File: src/rtl/dff_rr_arbiter.sv
// Round-robin arbiter that owns one shared WIDTH-bit capture flop; optional DFF_RR_ARBITER_LOCK_EN adds a lock port.
// Latency: the grant is combinational and the winner's data appears on q one clock later.
// Backpressure: a requester holds req/d until it sees gnt at an edge; losers simply wait.
module dff_rr_arbiter #(
  parameter int NUM_REQ = 4,
  parameter int WIDTH   = 8,
  localparam int IDX_W  = $clog2(NUM_REQ)
) (
  input  logic                     clk,
  input  logic                     rst_n,
  input  logic [NUM_REQ-1:0]       req,
  input  logic [NUM_REQ*WIDTH-1:0] d,
`ifdef DFF_RR_ARBITER_LOCK_EN
  input  logic                     lock,
`endif
  output logic [NUM_REQ-1:0]       gnt,
  output logic [WIDTH-1:0]         q,
  output logic                     q_valid,
  output logic [IDX_W-1:0]         q_src
);

  typedef enum logic {
    IDLE   = 1'b0,
    LOCKED = 1'b1
  } state_t;

  localparam logic [IDX_W-1:0] LAST_IDX = IDX_W'(NUM_REQ - 1);

  state_t             state_q, state_d;
  logic [IDX_W-1:0]   ptr_q, ptr_d;
  logic [IDX_W-1:0]   hi_idx, lo_idx, rr_idx, win_idx;
  logic               hi_hit, rr_hit;
  logic [NUM_REQ-1:0] gnt_c;
  logic               cap;
  logic [WIDTH-1:0]   cap_dat;
`ifdef DFF_RR_ARBITER_LOCK_EN
  logic [IDX_W-1:0]   owner_q, owner_d;
`endif

  // Explicit wrap so non-power-of-2 NUM_REQ never lands on an unused index.
  function automatic logic [IDX_W-1:0] next_idx(input logic [IDX_W-1:0] i);
    return (i == LAST_IDX) ? '0 : i + IDX_W'(1);
  endfunction

  // Lowest requester at/above ptr wins; otherwise wrap around to the lowest requester overall.
  always_comb begin
    hi_idx = '0;
    lo_idx = '0;
    hi_hit = 1'b0;
    for (int i = NUM_REQ - 1; i >= 0; i--) begin
      if (req[i]) begin
        lo_idx = IDX_W'(i);
        if (IDX_W'(i) >= ptr_q) begin
          hi_idx = IDX_W'(i);
          hi_hit = 1'b1;
        end
      end
    end
    rr_hit = |req;
    rr_idx = hi_hit ? hi_idx : lo_idx;
  end

  always_comb begin
    state_d = state_q;
    ptr_d   = ptr_q;
    gnt_c   = '0;
    win_idx = rr_idx;
`ifdef DFF_RR_ARBITER_LOCK_EN
    owner_d = owner_q;
`endif
    case (state_q)
`ifdef DFF_RR_ARBITER_LOCK_EN
      LOCKED: begin
        win_idx        = owner_q;
        gnt_c[owner_q] = req[owner_q];
        if (!lock || !req[owner_q]) begin
          state_d = IDLE;
          ptr_d   = next_idx(owner_q);
        end
      end
`endif
      default: begin
        if (rr_hit) begin
          gnt_c[rr_idx] = 1'b1;
`ifdef DFF_RR_ARBITER_LOCK_EN
          if (lock) begin
            state_d = LOCKED;
            owner_d = rr_idx;
          end else
`endif
          ptr_d = next_idx(rr_idx);
        end
      end
    endcase
    // Reset kills the grant immediately, not at the next edge.
    if (!rst_n) begin
      gnt_c = '0;
    end
  end

  assign gnt = gnt_c;
  assign cap = |gnt_c;

  always_comb begin
    cap_dat = '0;
    for (int i = 0; i < NUM_REQ; i++) begin
      if (gnt_c[i]) begin
        cap_dat = d[i*WIDTH +: WIDTH];
      end
    end
  end

  always_ff @(posedge clk or negedge rst_n) begin
    if (!rst_n) begin
      q       <= '0;
      q_valid <= 1'b0;
      q_src   <= '0;
      ptr_q   <= '0;
      state_q <= IDLE;
    end else begin
      q_valid <= cap;
      if (cap) begin
        q     <= cap_dat;
        q_src <= win_idx;
      end
      ptr_q   <= ptr_d;
      state_q <= state_d;
    end
  end

`ifdef DFF_RR_ARBITER_LOCK_EN
  always_ff @(posedge clk or negedge rst_n) begin
    if (!rst_n) begin
      owner_q <= '0;
    end else begin
      owner_q <= owner_d;
    end
  end
`endif

endmodule

File: config.mk
export PLATFORM = ihp-sg13g2
export DESIGN_NAME = dff_rr_arbiter
export DESIGN_NICKNAME = d
export VERILOG_FILES = /design/src/rtl/dff_rr_arbiter.sv
export SDC_FILE = /design/constraint.sdc
export NUM_CORES = 1
export LEC_CHECK = 0
export ABC_AREA = 1
export BUFFER_PORTS_ARGS = -buffer_cell sg13g2_buf_4
export CAP_MARGIN = 20
export CORE_AREA = 17 17 80 83
export CTS_CLUSTER_SIZE = 7
export DETAILED_ROUTE_END_ITERATION = 12
export DIE_AREA = 0 0 97 100
export MAX_ROUTING_LAYER = Metal4
export PLACE_DENSITY_LB_ADDON = 0.2
export RECOVER_POWER = 25
export SLEW_MARGIN = 20
export SYNTH_ARGS = -nofsm -noshare
export SYNTH_HDL_FRONTEND = slang
export SYNTH_SLANG_ARGS = --single-unit
File: constraint.sdc
create_clock -name clk -period 1.2 [get_ports clk]
set_input_delay 0.24 -clock clk [delete_from_list [all_inputs] [get_ports clk]]
set_output_delay 0.24 -clock clk [all_outputs]
set_load 0.01 [all_outputs]
==> flow_summary.ini, run 1 <==
[synthesis]
synth_top_cell_area_share = 0.379
syn_area_sq_um = 1680
yosys_warnings = 1
synthTopCellsByArea = dfrbpq_1, nand3_1, nand2_1
ys_seq_elements = 13
synthCells = 134
syn-num-nets = 172
yosysTopAreaCell = dfrbpq_1
seq_area_frac_synth = 0.379
yosysUniqueCellTypes = 19
synth.avg_cell_area_sq_um = 12.5

[clock_tree]
clk_latency_ns = 0.17
cts_buffers = 3
clkSinkCount = 13
cts_tree = done
cts_buffer_depth = 2
cts-root-buf = buf_2
clk_pin_slew_ns = 0.07
ctsHoldBuffers = 0
htree_levels = 1

[setup_path]
ff2ff_path_depth = 10
path_buf_inv = 2
crit_family = simple AND/OR/NAND/NOR gates
cp_slowest_cell = dfrbpq_2
start_kind = flop
cp_max_fo = 4
arrival_ns = 0.98
endpoint_kind = output port
cpMostUsedCell = nand2_2
path_cells = nand2_2 -> nand2_2 -> nand3_1 -> a21oi_2 -> inv_4 -> nor2_2 -> buf_8
max_stage_delay_ns = 0.23
crit_cells = 7
crit_type = reg -> out
crit_required_ns = 0.96

[timing]
setup_viol = 3
max_clock_freq_mhz = 821
hold_viol_final = 0
rsz0062_at_grt = true
skew_ns = 0.00143
drv_slew = 0
drv_fanout = 0
post-route-period-util = 1.01
slew_headroom = 0.907
worst_slack_ns = -0.0179
worstMarginPinSlew_ns = 0.234
layout_min_cycle_time_ns = 1.22

[layout]
fin_nets = 249
drive_gt1_frac = 0.476
fin_area_sq_um = 2700
layout_commonest_cell = buf_4
synthToLayoutAreaGrowth_pct = 61.0
fillers = 207
mostFrequentLayoutCells = buf_4, nand3_1, nand2_1, buf_1, inv_1
num_antenna_cells = 0
fin_util = 0.716

[detailed_routing]
wl_microns = 4820
vias = 1065
drt-vias-per-instance = 5.07
drt_first_pass_iters = 4
antenna_left = 0
drtIter0Drc = 65
remaining_drc_errors = 0
wl_per_cell_microns = 22.9

[die]
die-area_sq_um = 9700
core_sq_um = 3770
nWellTaps = 0
rows = 16
chipHeight_microns = 100
io_pins = 53
die-width_microns = 97
start_util = 0.445

[global_routing]
globalRoute.totalOverflow = 0
antenna_found_initial = 0
grtUsageTotal = 0.101
grt_start_max_net_pins = 9
grt_pass1_vias = 1123
grt_pass1_wl_microns = 7370

[run]
max_cap_violations = 0

[placed_design]
dp_hpwl_microns = 3860
placed_area_sq_um = 2490
port_buffers = 52
place_congestion = 0.697
dpl_worst_slack_ns = -0.0108

[worst_hold_path]
min-delay-path-class = in -> reg
worstHoldPathCells = 3

[power]
switchingPower_mw = 0.610
p_leak_nw = 85.9
p_sw_frac = 0.307
power_frac_comb = 0.471
p_int_mw = 1.37
worst_ir_drop_vdd_uv = 5460
p_seq_frac = 0.458
power_density_nw_per_um2 = 734
p_clk_frac = 0.071

[outcome]
status = complete, but fails checks
violations = negative setup slack
[what timing repair did]
| action | in CTS | in global routing |
|---|---|---|
| pin swaps | 7 | 7 |
| gates resized for setup | 10 | 11 |
| setup buffers | 8 | 5 |
| setup endpoints to repair | 4 | 12 |
[final timing paths]
check	startpoint	endpoint	slack (ns)
worst min-delay path	d[30]	q[6]$_DFFE_PN0P_	0.25
worst min register to register	q_src[0]$_DFFE_PN0P_	q_src[0]$_DFFE_PN0P_	0.32
min in group asynchronous	rst_n	ptr_q[0]$_DFFE_PN0P_	0.27
worst max-delay path	ptr_q[1]$_DFFE_PN0P_	gnt[0]	-0.02
worst max register to register	ptr_q[1]$_DFFE_PN0P_	q[2]$_DFFE_PN0P_	0
max in group asynchronous	rst_n	q[4]$_DFFE_PN0P_	0.63
[metrics by stage]
step / cells / hold slack (ns) / setup TNS [ns] / total power [mW]
6_report: 210 / 0.249 / -0.0371 / 1.98
5_1_grt: 210 / 0.229 / -0.624 / 2.12
4_1_cts: 207 / 0.238 / 0 / 1.93
3_5_place_dp: 195 / 0.302 / -0.0108 / 1.71
3_3_place_gp: 195 / 0.299 / 0 / 1.69
2_1_floorplan: 134 / 0.287 / 0 / 1.31
[power by group through the flow]
stage	Combinational, mW	Clock [mW]	Sequential (mW)
after floorplan	0.386	0	0.925
after global placement	0.785	0	0.905
after detailed placement	0.803	0	0.910
after CTS	0.867	0.151	0.909
after global routing	1.02	0.172	0.924
final	0.934	0.140	0.909
[registers in the layout (all words and copies together) (netlist names)]
signal	count
q_src	2
ptr_q	2
q_valid	1
q	8
[cells by family after synthesis]
group           after synthesis  share of synthesized area
xor+xnor                      1                    0.00865
compound gates                5                     0.0357
buf+inv                      22                     0.0897
flops                        13                      0.379
simple gates                 93                      0.486
[tightest hold or removal path: cells and delay by family]
kind | cells | cell delay, ns
simple gates | 2 | 0.09
buf+inv | 1 | 0.06
[layout make-up]
cell class / instances / area, sq um / share of cell area
inverters: 20 / 132 / 0.0490
clock inverters: 1 / 5.44 / 0.00201
flip-flops and latches: 13 / 640 / 0.237
clock buffers: 3 / 27.2 / 0.0101
multi-input cells: 99 / 934 / 0.346
repair buffers: 74 / 962 / 0.356
[synth_stat cells]
cell type  count
inv_1         16
nor2b_2        1
nand3_1       28
dfrbpq_1      13
a21oi_1        2
nor2b_1        1
nor3_2         1
a21oi_2        2
nand2_1       29
inv_2          1
xor2_1         1
nor2_2         8
a21o_1         1
nor2_1         8
nand2_2        8
buf_2          1
inv_4          3
buf_4          1
nor3_1         9
[routing by layer]
layer	routed length, microns	up-vias	track usage
Metal2	2710	450	0.208
Metal5	0	-	-
Metal4	184	0	0.00160
Metal3	1920	26	0.0961
Metal1	-	589	-
No activity file was read; power rests on OpenSTA's default activity.
==> inputs of run 2 (changes only) <==
PLACE_DENSITY = 0.75   (was default)
PLACE_DENSITY_LB_ADDON = default   (was 0.2)
==> run 2 against run 1 <==
Compared with the run above:
- the run still ends with negative setup slack unresolved
- sequential cell count is the same
- register-to-register slack about the same
- design area is 3.3% higher
- non-clock buffer count up 3
- clock power is essentially flat
- global-route usage down 0.36 points
- first-iteration DRC count is 40% higher
- core utilization rose by 2.4 points
==> flow_summary.ini, run 2 (synthesized netlist as in run 1, its figures left out) <==
[layout]
largest_register_ffs = 8
fillers = 187
synthToLayoutAreaGrowth_pct = 66.3
drive_gt1_frac = 0.498
layout_commonest_cell = buf_4
mostFrequentLayoutCells = buf_4, nand3_1, nand2_1, buf_1, inv_1
num_antenna_cells = 0
regMostFlops = q
fin_nets = 252
top_regs = q x8, ptr_q x2, q_src x2

[setup_path]
start_kind = flop
reg2reg_to = q[2]$_DFFE_PN0P_
arrival_ns = 0.99
r2r_slack_ns = -0.01
endpoint_kind = output port
crit_type = reg -> out
cp-startpoint = ptr_q[1]$_DFFE_PN0P_
cp_max_fo = 4
r2r-start = ptr_q[1]$_DFFE_PN0P_
crit_required_ns = 0.96
ff2ff_path_depth = 12

[detailed_routing]
wl_per_cell_microns = 22.8
antenna_left = 0
wl_microns = 4870
remaining_drc_errors = 0
drtIter0Drc = 91
drt-vias-per-instance = 5.18
drt_first_pass_iters = 4
vias = 1103

[die]
core_sq_um = 3770
start_util = 0.445
die-area_sq_um = 9700
io_pins = 53
chipHeight_microns = 100
nWellTaps = 0
die-width_microns = 97
rows = 16

[outcome]
violations = negative setup slack
status = complete, but fails checks

[placed_design]
dp_hpwl_microns = 3890
place_congestion = 0.668
port_buffers = 52

[timing]
max_clock_freq_mhz = 813
skew_ns = 0.00168
setup_viol = 6
layout_min_cycle_time_ns = 1.23
slew_headroom = 0.909
worstMarginPinSlew_ns = 0.228
worst_slack_ns = -0.0307
rsz0062_at_grt = true
post-route-period-util = 1.03
hold_viol_final = 0
drv_fanout = 0
drv_slew = 0
tns_ns = -0.0898

[clock_tree]
clkSinkCount = 13
clk_pin_slew_ns = 0.07
clk_latency_ns = 0.17
cts-root-buf = buf_2
cts_buffer_depth = 2
htree_levels = 1
cts_tree = done
ctsHoldBuffers = 0
cts_buffers = 3

[run]
max_cap_violations = 0

[power]
power_density_nw_per_um2 = 739
worst_ir_drop_vdd_uv = 9350
p_leak_nw = 86.3
finalPower_mw = 2.06

[global_routing]
globalRoute.totalOverflow = 0
antenna_found_initial = 0
grt_start_max_net_pins = 9
grt_pass1_wl_microns = 7260
grt_pass1_vias = 1136
grtUsageTotal = 0.0977

[worst_hold_path]
min_from = d[16]
min_to = q[0]$_DFFE_PN0P_
min-delay-path-class = in -> reg
worstHoldPathCells = 3
## run 2: cell count changes in the layout (fill, tap and decap cells not counted), sizes merged
cell and delta:
buf +3
## run 2: power by group
group	switching [mW]	internal, mW
combinational	0.481	0.531
clock	0.0854	0.0528
sequential	0.0782	0.833
## run 2: worst max path at each step
stage | to | slack (ns) | cells past startpoint
6_report | gnt[0] | -0.03 | 8
5_1_grt | gnt[0] | -0.11 | 8
4_1_cts | gnt[0] | 0.002 | 7
3_5_place_dp | q[3]$_DFFE_PN0P_ | -0.03 | 11
3_3_place_gp | q[6]$_DFFE_PN0P_ | 0.02 | 10
2_1_floorplan | gnt[3] | 0.15 | 6
## run 2: area by class of cell
class | count | area (sq um) | share of cell area
repair buffers | 77 | 1000 | 0.359
multi-input cells | 99 | 985 | 0.353
clock inverters | 1 | 5.44 | 0.00195
flip-flops and latches | 13 | 640 | 0.230
clock buffers | 3 | 27.2 | 0.00975
inverters | 20 | 131 | 0.0468
## run 2: repair_timing
item                       in CTS  in global routing
pin swaps                       2                  7
setup endpoints to repair       5                 13
setup buffers                  11                  6
gates resized for setup        10                 22
## run 2: worst max-delay path: stages (launching register included)
cell and delay, ns:
dfrbpq_2 0.23, nor2_2 0.07, nand2_2 0.09, nand2_2 0.06, inv_1 0.06, a21oi_2 0.11
inv_4 0.05, nor2_2 0.06, buf_8 0.09
## run 2: routing by layer
layer   GRT usage  routed length, microns  up-vias
Metal5          -                       0        -
Metal4    0.00213                     189        0
Metal1          -                       -      602
Metal3     0.0904                    1820       27
Metal2      0.204                    2860      474
## run 2: metrics by stage
stage	util	worst slack [ns]	area, sq um	cells	hold slack [ns]
floorplan	-	0.150	1680	134	0.287
global placement	0.663	0.0151	2500	196	0.299
detailed placement	0.663	-0.0272	2500	196	0.303
CTS	0.701	0.00233	2650	211	0.250
global route	0.739	-0.109	2790	213	0.234
finish	0.739	-0.0307	2790	213	0.251
==> inputs of run 3 (changes only) <==
BUFFER_PORTS_ARGS = -buffer_cell sg13g2_buf_2   (was -buffer_cell sg13g2_buf_4)
==> run 3 against run 2 <==
Compared with the run above:
- the flow still finishes with violations (negative setup slack)
- sequential cell count unchanged
- clock power increased by 4%
- total power decreased by 5.6%
- register-to-register slack improved by 0.03 ns
==> flow_summary.ini, run 3 (synthesized netlist as in run 1, its figures left out) <==
[outcome]
status = complete, but fails checks
violations = negative setup slack

[clock_tree]
cts_tree = done
cts-root-buf = buf_2
htree_levels = 1
clk_latency_ns = 0.17
cts_buffer_depth = 2
clkSinkCount = 13
clk_pin_slew_ns = 0.07
cts_buffers = 3

[global_routing]
globalRoute.totalOverflow = 0
grtUsageTotal = 0.0921
grt_pass1_wl_microns = 6820
grt_start_max_net_pins = 9
antenna_found_initial = 0
grt_pass1_vias = 1117

[setup_path]
crit_type = reg -> out
path_cells = nand2_2 -> nand2_2 -> nand2_1 -> nand2_2 -> nand2_2 -> nand3_1 -> nor2_2 -> buf_2
path_buf_inv = 1
endpoint_kind = output port
arrival_ns = 0.97
cp_slowest_cell = dfrbpq_2
crit_family = simple AND/OR/NAND/NOR gates
cpMostUsedCell = nand2_2
start_kind = flop
cp_max_fo = 4
max_stage_delay_ns = 0.23
crit_required_ns = 0.96

[layout]
fillers = 222
mostFrequentLayoutCells = buf_2, nand3_1, nand2_1, buf_1, inv_1
layout_commonest_cell = buf_2
synthToLayoutAreaGrowth_pct = 45.8
drive_gt1_frac = 0.476
final_cells = 210
largest_register_ffs = 8
fin_util = 0.649
regMostFlops = q
fin_nets = 249
num_antenna_cells = 0
top_regs = q x8, ptr_q x2, q_src x2

[timing]
skew_ns = 0.000507
layout_min_cycle_time_ns = 1.21
drv_slew = 0
worstMarginPinSlew_ns = 0.221
max_clock_freq_mhz = 825
drv_fanout = 0
setup_viol = 2
post-route-period-util = 1.01
slew_headroom = 0.912
rsz0062_at_grt = true
holdWs_ns = 0.249
worst_slack_ns = -0.0117
hold_viol_final = 0

[placed_design]
place_congestion = 0.668
dp_hpwl_microns = 3790
port_buffers = 52
dpl_worst_slack_ns = -0.0236
dp.cells = 196

[detailed_routing]
drtIter0Drc = 63
drt-vias-per-instance = 5.20
wl_metal3_microns = 1690
wl_microns = 4590
wl_per_cell_microns = 21.9
remaining_drc_errors = 0
vias = 1092
antenna_left = 0
wl_metal2_microns = 2770
drt_first_pass_iters = 4
wl_metal4_microns = 129

[power]
p_leak_nw = 95.8
worst_ir_drop_vdd_uv = 14100
finalPower_mw = 1.95
power_density_nw_per_um2 = 796

[run]
max_cap_violations = 0

[worst_hold_path]
min-delay-path-class = in -> reg

[die]
chipHeight_microns = 100
die-area_sq_um = 9700
io_pins = 53
start_util = 0.445
die-width_microns = 97
nWellTaps = 0
core_sq_um = 3770
rows = 16
run 3: routing by layer:
| layer | share of wire | vias up | GRT usage |
|---|---|---|---|
| Metal1 | - | 590 | - |
| Metal2 | 0.60 | 475 | 0.196 |
| Metal3 | 0.37 | 27 | 0.0820 |
| Metal4 | 0.028 | 0 | 0.00266 |
| Metal5 | 0 | - | - |
run 3: cell type report:
type	count	area (sq um)	share of cell area
Multi-Input combinational cell	99	934	0.382
Timing Repair Buffer	74	708	0.289
Sequential cell	13	640	0.262
Inverter	20	132	0.0541
Clock buffer	3	27.2	0.0111
Clock inverter	1	5.44	0.00222
run 3: report_power, final:
part | internal [mW] | switching, mW | total (mW)
clock | 0.0529 | 0.0898 | 0.143
sequential | 0.833 | 0.0772 | 0.910
combinational | 0.436 | 0.459 | 0.895
total | 1.32 | 0.626 | 1.95
run 3: tightest hold or removal path, stage by stage:
cell and delay [ns]:
buf_2 0.06, nand2_1 0.03, nand3_1 0.06
run 3: worst paths after layout:
kind	from	to	slack, ns	cells past startpoint
min reg2reg	q_src[0]$_DFFE_PN0P_	q_src[0]$_DFFE_PN0P_	0.32	2
min in group asynchronous	rst_n	ptr_q[0]$_DFFE_PN0P_	0.37	1
max in group asynchronous	rst_n	q[4]$_DFFE_PN0P_	0.54	2
max	ptr_q[1]$_DFFE_PN0P_	gnt[0]	-0.01	8
max reg2reg	ptr_q[1]$_DFFE_PN0P_	q[7]$_DFFE_PN0P_	0.02	11
min	d[28]	q[4]$_DFFE_PN0P_	0.25	3
run 3: timing repair:
| item | CTS | global route |
|---|---|---|
| hold buffers | 0 | 0 |
| setup buffers | 7 | 3 |
| endpoints found under the setup margin | 8 | 13 |
| gates resized for setup | 3 | 20 |
| pin swaps | 5 | 4 |
run 3: stage by stage:
step | TNS, ns | instance area (sq um)
5_1_grt | -0.786 | 2450
4_1_cts | -0.0177 | 2310
6_report | -0.0220 | 2450
2_1_floorplan | 0 | 1680
3_5_place_dp | -0.0891 | 2220
3_3_place_gp | 0 | 2220
